`src/rtl/ipm2t_hssthp_rxlane_rst_seq.sv`:
```
// HSSTHP RX lane reset sequencer: per-lane PMA/PCS reset FSM with CDR lock
// qualification, plus 2-flop synchronizers for the asynchronous lock inputs.

module ipm2t_hssthp_rxlane_rst_seq_lane #(
    parameter int PMA_RST_CYC     = 16,
    parameter int CDR_STABLE_CYC  = 1024,
    parameter int PCS_RST_CYC     = 16,
    parameter int CDR_TIMEOUT_CYC = 65535
) (
    input  logic clk,
    input  logic rst,
    input  logic rx_rst,
    input  logic pll_s,
    input  logic sig_s,
    input  logic cdr_s,
    output logic pma_rst,
    output logic pcs_rst,
    output logic done
);
    localparam logic [4:0] S_PMA    = 5'b00001;
    localparam logic [4:0] S_WAIT   = 5'b00010;
    localparam logic [4:0] S_STABLE = 5'b00100;
    localparam logic [4:0] S_PCS    = 5'b01000;
    localparam logic [4:0] S_DONE   = 5'b10000;

    localparam logic [15:0] PMA_LAST    = 16'(PMA_RST_CYC - 1);
    localparam logic [15:0] STABLE_LAST = 16'(CDR_STABLE_CYC - 1);
    localparam logic [15:0] PCS_LAST    = 16'(PCS_RST_CYC - 1);
    localparam logic [15:0] TO_LAST     = 16'(CDR_TIMEOUT_CYC - 1);

    logic [4:0]  state_q, state_d;
    logic [15:0] cnt_q, cnt_d;
    logic        lock_ok;

    assign lock_ok = pll_s & sig_s & cdr_s;

    always_comb begin
        state_d = state_q;
        cnt_d   = cnt_q + 16'd1;
        if (rx_rst) begin
            state_d = S_PMA;
            cnt_d   = '0;
        end else begin
            case (state_q)
                S_PMA:    if (cnt_q == PMA_LAST) state_d = S_WAIT;
                S_WAIT: begin
                    if (lock_ok)                 state_d = S_STABLE;
                    else if (cnt_q == TO_LAST)   state_d = S_PMA;
                end
                // Loss of lock wins over the qualification count expiring.
                S_STABLE: begin
                    if (!lock_ok)                  state_d = S_WAIT;
                    else if (cnt_q == STABLE_LAST) state_d = S_PCS;
                end
                S_PCS: begin
                    if (!lock_ok)                state_d = S_WAIT;
                    else if (cnt_q == PCS_LAST)  state_d = S_DONE;
                end
                S_DONE: begin
                    cnt_d = cnt_q;
                    if (!pll_s)                  state_d = S_PMA;
                    else if (!sig_s || !cdr_s)   state_d = S_WAIT;
                end
                default:                         state_d = S_PMA;
            endcase
            if (state_d != state_q) cnt_d = '0;
        end
    end

    always_ff @(posedge clk or posedge rst) begin
        if (rst) begin
            state_q <= S_PMA;
            cnt_q   <= '0;
        end else begin
            state_q <= state_d;
            cnt_q   <= cnt_d;
        end
    end

    assign pma_rst = state_q[0];
    assign pcs_rst = |state_q[3:0];
    assign done    = state_q[4];
endmodule

module ipm2t_hssthp_rxlane_rst_seq #(
    parameter string CH0_RX_ENABLE   = "TRUE",
    parameter string CH1_RX_ENABLE   = "TRUE",
    parameter string CH2_RX_ENABLE   = "TRUE",
    parameter string CH3_RX_ENABLE   = "TRUE",
    parameter int    PMA_RST_CYC     = 16,
    parameter int    CDR_STABLE_CYC  = 1024,
    parameter int    PCS_RST_CYC     = 16,
    parameter int    CDR_TIMEOUT_CYC = 65535
) (
    input  logic       clk,
    input  logic       rst,
    input  logic [3:0] i_rx_rst,
    input  logic [3:0] i_pll_lock,
    input  logic [3:0] i_sigdet,
    input  logic [3:0] i_cdr_align,
    output logic [3:0] o_rxlane_pma_rst,
    output logic [3:0] o_rxlane_pcs_rst,
    output logic [3:0] o_cdr_align,
    output logic [3:0] o_rxlane_done
);
    localparam logic [3:0] LANE_EN = {CH3_RX_ENABLE == "TRUE", CH2_RX_ENABLE == "TRUE",
                                      CH1_RX_ENABLE == "TRUE", CH0_RX_ENABLE == "TRUE"};

    logic [3:0] pll_q1, pll_s, sig_q1, sig_s, cdr_q1, cdr_s;

    always_ff @(posedge clk or posedge rst) begin
        if (rst) begin
            pll_q1 <= '0;
            pll_s  <= '0;
            sig_q1 <= '0;
            sig_s  <= '0;
            cdr_q1 <= '0;
            cdr_s  <= '0;
        end else begin
            pll_q1 <= i_pll_lock;
            pll_s  <= pll_q1;
            sig_q1 <= i_sigdet;
            sig_s  <= sig_q1;
            cdr_q1 <= i_cdr_align;
            cdr_s  <= cdr_q1;
        end
    end

    for (genvar g = 0; g < 4; g++) begin : g_lane
        if (LANE_EN[g]) begin : g_en
            ipm2t_hssthp_rxlane_rst_seq_lane #(
                .PMA_RST_CYC    (PMA_RST_CYC),
                .CDR_STABLE_CYC (CDR_STABLE_CYC),
                .PCS_RST_CYC    (PCS_RST_CYC),
                .CDR_TIMEOUT_CYC(CDR_TIMEOUT_CYC)
            ) u_lane (
                .clk    (clk),
                .rst    (rst),
                .rx_rst (i_rx_rst[g]),
                .pll_s  (pll_s[g]),
                .sig_s  (sig_s[g]),
                .cdr_s  (cdr_s[g]),
                .pma_rst(o_rxlane_pma_rst[g]),
                .pcs_rst(o_rxlane_pcs_rst[g]),
                .done   (o_rxlane_done[g])
            );
            assign o_cdr_align[g] = cdr_s[g];
        end else begin : g_dis
            // Disabled lane is parked in reset; its inputs are ignored.
            logic unused_lane;
            assign unused_lane         = ^{i_rx_rst[g], pll_s[g], sig_s[g], cdr_s[g]};
            assign o_rxlane_pma_rst[g] = 1'b1;
            assign o_rxlane_pcs_rst[g] = 1'b1;
            assign o_rxlane_done[g]    = 1'b0;
            assign o_cdr_align[g]      = 1'b0;
        end
    end
endmodule

```
`config.mk`:
```
export PLATFORM = ihp-sg13g2
export DESIGN_NAME = ipm2t_hssthp_rxlane_rst_seq
export DESIGN_NICKNAME = d
export VERILOG_FILES = /design/src/rtl/ipm2t_hssthp_rxlane_rst_seq.sv
export SDC_FILE = /design/constraint.sdc
export NUM_CORES = 1
export LEC_CHECK = 0
export BUFFER_PORTS_ARGS = -buffer_cell sg13g2_buf_4
export CORE_AREA = 17 17 165 168
export CTS_CLUSTER_SIZE = 6
export DETAILED_ROUTE_END_ITERATION = 12
export DIE_AREA = 0 0 182 185
export GPL_TIMING_DRIVEN = 0
export HOLD_SLACK_MARGIN = 0.15
export PLACE_DENSITY = 0.69
export SLEW_MARGIN = 20
export SYNTH_ARGS = -nofsm -noshare
export SYNTH_HDL_FRONTEND = slang
export SYNTH_SLANG_ARGS = --single-unit
```
`constraint.sdc`:
```
create_clock -name clk -period 6.9 [get_ports clk]
set_input_delay 0.69 -clock clk [delete_from_list [all_inputs] [get_ports clk]]
set_output_delay 0.69 -clock clk [all_outputs]
set_load 0.01 [all_outputs]
```
==> flow_summary_export.csv, run 1 <==
group,metric,value,unit
status,status,"complete, but fails checks",
status,violations,"max-fanout violations",
final_layout,antenna_cells,0,
floorplanning,core_region_area,21700,um^2
routing,antenna_left,0,
floorplanning,fp.dieH,185,um
sta,tightest_slew,0.324,ns
routing,finalWirelength,17.5,mm
worst_setup_path,cp.depth,12,
power_and_ir_drop,power.density,112,nW/um^2
synthesis,syn_area_per_cell,16.1,um^2
worst_setup_path,critPathLaunchType,"register",
min_path,hold_start,"pll_q1[1]",
global_route,antenna_found_initial,0,
synthesis,ys_top_cells_by_area,"dfrbpq_1 (47%), nor2_1 (5.8%), xor2_1 (4.8%), xnor2_1 (3.5%), nand3_1 (3.2%)",
worst_setup_path,reg2reg_slack,5.03,ns
synthesis,seq_area_frac_synth,47.4,%
routing,vias,4923,
sta,fin_crit_sh,27.0,%
synthesis,synthDominantCellAreaShare,47.4,%
floorplanning,ios,34,
final_layout,fin_nets,797,
placement,dp.cells,760,
global_route,track_usage,7.33,%
sta,holdWs,0.191,ns
global_route,first_global_vias,4941,
sta,skew,0.00687,ns
synthesis,syn_area,11200,um^2
floorplanning,taps,0,
final_layout,nFillCells,1140,
worst_setup_path,cp-end-kind,"register",
worst_setup_path,cpPeakStageDelay,0.20,ns
final_layout,areaGrowthSynthToFinish,13.5,%
cts,numCtsBuffers,17,
min_path,whs_path_depth,0,
floorplanning,dieArea,33700,um^2
synthesis,yosysMostFrequentCell,"dfrbpq_1",
sta,setup_violations,0,
routing,drt-pass1-iter-count,4,
cts,clk_latency,0.30,ns
placement,post-dp-hpwl,13.3,mm
worst_setup_path,cp_top_family,"buffers and inverters",
worst_setup_path,critical_path_required,7.06,ns
cts,cts_tree,"built",
worst_setup_path,reg2reg_depth,12,
sta,hold_viol_final,0,
cts,clkTransAtPathRegs,0.03,ns
synthesis,syn-instance-count,692,
worst_setup_path,critPathKind,"reg2reg",
min_path,hold_path_class,"reg2reg",
global_route,overflow,0,
cts,cts_resized,0,
synthesis,synth_nets,710,
final_layout,layout-drive-gt1-share,13.2,%
routing,dr.first_iter.drc_count,255,
sta,drv_fanout,1,
cts,cts_setup_buffers,0,
synthesis,yosysWarningCount,1,
synthesis,synth-main-ff-cell,"dfrbpq_1",
worst_setup_path,r2r-start,"g_lane[2].g_en.u_lane.state_q[4]",
final_layout,finalNonFillerCells,781,
sta,setup_tns,0,ns
power_and_ir_drop,leakage,642,nW
cts,cts_sinks,108,
placement,place_congestion,0.476,
worst_setup_path,regToRegEndpoint,"g_lane[2].g_en.u_lane.cnt_q[9]",
cts,clock_path_buffers,2,
sta,slew_headroom,87.1,%
routing,routedWlPerCell,22.5,um
synthesis,synthTopCellsByCount,"dfrbpq_1 (108), nor2_1 (89), nand2_1 (41), nand3_1 (39), xor2_1 (37)",
final_layout,final_cell_area,12700,um^2
global_route,grt_max_degree,17,
sta,rsz0062_at_grt,"false",
cts,root_buffer,"buf_8",
routing,route.detailed.drc,0,
sta,period_minus_slack,1.87,ns
placement,io_buffers,33,
worst_setup_path,critPathBufInv,6,
floorplanning,num_rows,39,
cts,h-tree-depth,4,
global_route,grt_pass1_wl,29.6,mm
floorplanning,initial_core_util,51.4,%
synthesis,synth_top_area_cell,"dfrbpq_1",
power_and_ir_drop,vdd_drop_max,2.74,mV
min_path,hold_end,"pll_s[1]",
routing,vias_per_cell,6.30,
placement,placed_area,11900,um^2
worst_setup_path,crit_slowest_cell,"a221oi_1",
worst_setup_path,cp_max_fo,8,
synthesis,ys_ff_latch,108,
cts,cts_hold_buf,0,
synthesis,synthDistinctLibCells,33,
sta,fmax,536,MHz
worst_setup_path,cp_data_arrival_time,2.03,ns
floorplanning,die_w,182,um
worst_setup_path,crit_path_cell_trace,"buf_8 -> buf_1 -> or2_1 -> buf_2 -> nor4_2 -> o21ai_1 -> a221oi_1 -> nand3_1 -> buf_4 -> buf_8 -> buf_1 -> nor2_1",
job,max_cap_viol_count,0,
sta,slew_viol_final,0,
==> worst max-delay path by stage <==
stage                                                start                          endpoint  slack (ns)
after floorplan                                        rst                         cdr_q1[0]        4.15
after global placement                                 rst  g_lane[2].g_en.u_lane.state_q[3]        3.41
after detailed placement  g_lane[3].g_en.u_lane.state_q[0]    g_lane[3].g_en.u_lane.cnt_q[5]        5.06
after CTS                 g_lane[3].g_en.u_lane.state_q[0]               o_rxlane_pcs_rst[3]        5.00
after global routing      g_lane[2].g_en.u_lane.state_q[4]    g_lane[2].g_en.u_lane.cnt_q[9]        4.87
final                     g_lane[2].g_en.u_lane.state_q[4]    g_lane[2].g_en.u_lane.cnt_q[9]        5.03
==> power breakdown <==
group / total [mW] / switching (mW) / internal [mW]
registers: 0.861 / 0.00483 / 0.856
clock network: 0.524 / 0.175 / 0.349
logic: 0.0390 / 0.0221 / 0.0168
==> area by class of cell <==
class	count	area, um^2	share of cell area [%]
Sequential cell	108	5290	41.7
Timing Repair Buffer	68	733	5.78
Buffer	72	753	5.94
Inverter	34	185	1.46
Clock inverter	4	21.8	0.172
Multi-Input combinational cell	478	4940	39.0
Clock buffer	17	749	5.91
==> placed cells by master, fill, tap and decap left out, drive strengths merged, types with 11 or more instances in the layout <==
cell	count
nand2b	14
and4	11
o21ai	28
nor3	37
nor2b	16
xnor2	27
dfrbpq	108
buf	157
a21oi	22
and3	16
nand3	39
nor2	89
inv	38
nand4	27
nand2	41
nor4	21
xor2	37
==> sequential cells by signal (all words and copies together), names as in the netlist <==
register                    flops
pll_q1                          4
sig_s                           4
pll_s                           4
g_lane.g_en.u_lane.state_q     20
o_cdr_align                     4
cdr_q1                          4
g_lane.g_en.u_lane.cnt_q       64
sig_q1                          4
==> logic make-up (layout without fill, tap and decap cells) <==
group / Yosys count / after routing / synth area share [%]
buf+inv: 106 / 195 / 8.40
xor+xnor: 64 / 64 / 8.32
simple gates: 341 / 341 / 29.0
flops: 108 / 108 / 47.4
mux: 3 / 3 / 0.487
compound gates: 70 / 70 / 6.38
==> per-layer routing <==
layer	part of all wire [%]	track usage [%]	wire length, um	up-vias
Metal1	-	-	-	2592
Metal2	57	20.0	9960	2199
Metal3	40	10.4	7050	130
Metal4	3.0	0.245	524	2
Metal5	0.028	0	5	-
==> through the flow <==
stage          total power [mW]  worst slack (ns)  utilization [%]
2_1_floorplan             0.893              4.15                -
3_3_place_gp              0.909              3.41             53.6
3_5_place_dp              0.907              5.06             54.8
4_1_cts                    1.43              5.00             58.3
5_1_grt                    1.46              4.87             58.3
6_report                   1.42              5.03             58.3
No activity file was read; power rests on OpenSTA's default activity.
==> inputs of run 2 (changes only) <==
--- a/config.mk
+++ b/config.mk
@@ -12,7 +12,7 @@
 export DIE_AREA = 0 0 182 185
 export GPL_TIMING_DRIVEN = 0
 export HOLD_SLACK_MARGIN = 0.15
-export PLACE_DENSITY = 0.69
+export PLACE_DENSITY = 0.71
 export SLEW_MARGIN = 20
 export SYNTH_ARGS = -nofsm -noshare
 export SYNTH_HDL_FRONTEND = slang
==> constraint.sdc (replaced) <==
create_clock -name clk -period 1.7 [get_ports clk]
set_input_delay 0.17 -clock clk [delete_from_list [all_inputs] [get_ports clk]]
set_output_delay 0.17 -clock clk [all_outputs]
set_load 0.01 [all_outputs]
==> flow_summary_export.csv, run 2 (synthesis gave the netlist of run 1 again) <==
group,metric,value,unit
cts,root_buffer,"buf_8",
final_layout,layout-drive-gt1-share,14.7,%
final_layout,top_regs,"g_lane.g_en.u_lane.cnt_q (64), g_lane.g_en.u_lane.state_q (20)",
floorplanning,taps,0,
placement,dp.cells,761,
global_route,grt_pass1_wl,31.0,mm
sta,hold_viol_final,0,
cts,clock_path_buffers,2,
routing,dr.first_iter.drc_count,282,
routing,routedWlPerCell,22.9,um
routing,finalWirelength,18.7,mm
floorplanning,initial_core_util,51.4,%
floorplanning,fp.dieH,185,um
placement,io_buffers,33,
global_route,overflow,0,
floorplanning,core_region_area,21700,um^2
routing,wl_metal3,7.24,mm
worst_setup_path,critical_path_required,1.87,ns
sta,fin_crit_sh,94.8,%
placement,placed_area,11900,um^2
cts,cts_tree,"built",
worst_setup_path,crit_start,"g_lane[3].g_en.u_lane.state_q[0]",
global_route,first_global_vias,5087,
worst_setup_path,r2r-start,"g_lane[3].g_en.u_lane.state_q[0]",
final_layout,final_cell_mix,"dfrbpq_1 (108), nor2_1 (86), buf_1 (80)",
worst_setup_path,reg2reg_slack,0.09,ns
worst_setup_path,cp_max_fo,8,
routing,metal2_length,10.7,mm
routing,vias,5172,
sta,tightest_slew,0.290,ns
floorplanning,die_w,182,um
placement,place_congestion,0.477,
final_layout,seq_area,5290,um^2
floorplanning,dieArea,33700,um^2
sta,slew_headroom,88.4,%
worst_setup_path,crit_path_cell_trace,"buf_4 -> buf_4 -> nor2b_2 -> nand4_1 -> a221oi_1 -> and4_1 -> o21ai_1 -> buf_4 -> buf_4 -> buf_4 -> nor3_2",
cts,numCtsBuffers,17,
routing,drt-pass1-iter-count,4,
worst_setup_path,endpoint,"g_lane[3].g_en.u_lane.cnt_q[1]",
power_and_ir_drop,power.density,442,nW/um^2
final_layout,antenna_cells,0,
status,violations,"max-fanout violations",
cts,clk_latency,0.30,ns
sta,slew_viol_final,0,
sta,setup_slack,0.0879,ns
worst_setup_path,regToRegEndpoint,"g_lane[3].g_en.u_lane.cnt_q[1]",
global_route,antenna_found_initial,0,
final_layout,finalNonFillerCells,817,
job,max_cap_viol_count,0,
sta,skew,0.00489,ns
final_layout,nFillCells,1131,
routing,route.detailed.drc,0,
placement,post-dp-hpwl,13.5,mm
sta,drv_fanout,1,
power_and_ir_drop,vdd_drop_max,9.92,mV
status,status,"complete, but fails checks",
worst_setup_path,reg2reg_depth,11,
placement,pre_cts_ws,-0.135,ns
sta,fmax,620,MHz
worst_setup_path,critPathKind,"reg2reg",
final_layout,regMostFlops,"g_lane.g_en.u_lane.cnt_q",
worst_setup_path,cp-end-kind,"register",
sta,period_minus_slack,1.61,ns
sta,setup_tns,0,ns
worst_setup_path,crit_slowest_cell,"a221oi_1",
final_layout,layout_commonest_cell,"dfrbpq_1",
global_route,track_usage,7.74,%
final_layout,fin_nets,833,
worst_setup_path,critPathLaunchType,"register",
final_layout,areaGrowthSynthToFinish,17.8,%
routing,dr.max_layer_used,"Metal5",
global_route,grt_max_degree,17,
cts,cts_sinks,108,
worst_setup_path,cpPeakStageDelay,0.19,ns
cts,clkTransAtPathRegs,0.03,ns
power_and_ir_drop,leakage,620,nW
routing,routed-wl-metal4,782,um
worst_setup_path,cpMostUsedCell,"buf_4",
final_layout,final_cell_area,13200,um^2
final_layout,fin_util,60.6,%
cts,h-tree-depth,4,
final_layout,largest_reg_flops,64,
final_layout,multiInputGateArea,4970,um^2
floorplanning,ios,34,
sta,setup_violations,0,
routing,antenna_left,0,
worst_setup_path,cp_data_arrival_time,1.78,ns
routing,vias_per_cell,6.33,
min_path,hold_path_class,"reg2reg",
floorplanning,num_rows,39,
==> run 2: cell count changes in the layout (fill, tap and decap cells not counted), sizes merged <==
cell,before,now
buf,157,177
dlygate4sd3,0,16
==> run 2: worst min path at each step <==
| stage | from | to | slack (ns) | depth (start not counted) |
|---|---|---|---|---|
| 2_1_floorplan | cdr_q1[0] | o_cdr_align[0] | 0.18 | 0 |
| 3_3_place_gp | cdr_q1[1] | o_cdr_align[1] | 0.18 | 0 |
| 3_5_place_dp | cdr_q1[1] | o_cdr_align[1] | 0.18 | 0 |
| 4_1_cts | pll_q1[1] | pll_s[1] | 0.19 | 0 |
| 5_1_grt | pll_q1[1] | pll_s[1] | 0.19 | 0 |
| 6_report | pll_q1[1] | pll_s[1] | 0.19 | 0 |
==> run 2: repair_timing <==
action / in CTS / in global routing
setup buffers: 4 / 17
gates resized for setup: 10 / 11
hold endpoints to repair: 32 / 0
hold buffers: 16 / 0
setup endpoints to repair: 31 / 32
pin swaps: 2 / 12
==> run 2: final cells by class <==
cell class                 instances  area share [%]
sequential                       108            40.2
multi-input combinational        478            37.8
timing repair buffer             106            9.08
clock buffer                      17            5.70
buffer                            70            5.67
inverter                          34            1.42
clock inverter                     4           0.166
==> run 2: per-layer routing <==
| metal | up-vias | GRT usage [%] |
|---|---|---|
| Metal1 | 2665 | - |
| Metal2 | 2333 | 22.0 |
| Metal3 | 172 | 10.3 |
| Metal4 | 2 | 0.299 |
| Metal5 | - | 0 |
==> run 2: power breakdown <==
group          internal, mW  switching (mW)  total [mW]
Sequential             3.47          0.0205        3.49
Clock                  1.42           0.722        2.14
Combinational        0.0924          0.0964       0.189
==> run 2: worst max-delay path, delay by kind of cell (launching register included) <==
kind	cells	cell delay, ns
simple gates	4	0.57
compound gates	2	0.25
buf+inv	5	0.50
flops	1	0.18
==> run 2: metrics by stage <==
step           power [mW]  hold slack (ns)
2_1_floorplan        3.62            0.184
3_3_place_gp         3.67            0.184
3_5_place_dp         3.69            0.184
4_1_cts              5.87            0.187
5_1_grt              5.98            0.189
6_report             5.82            0.189
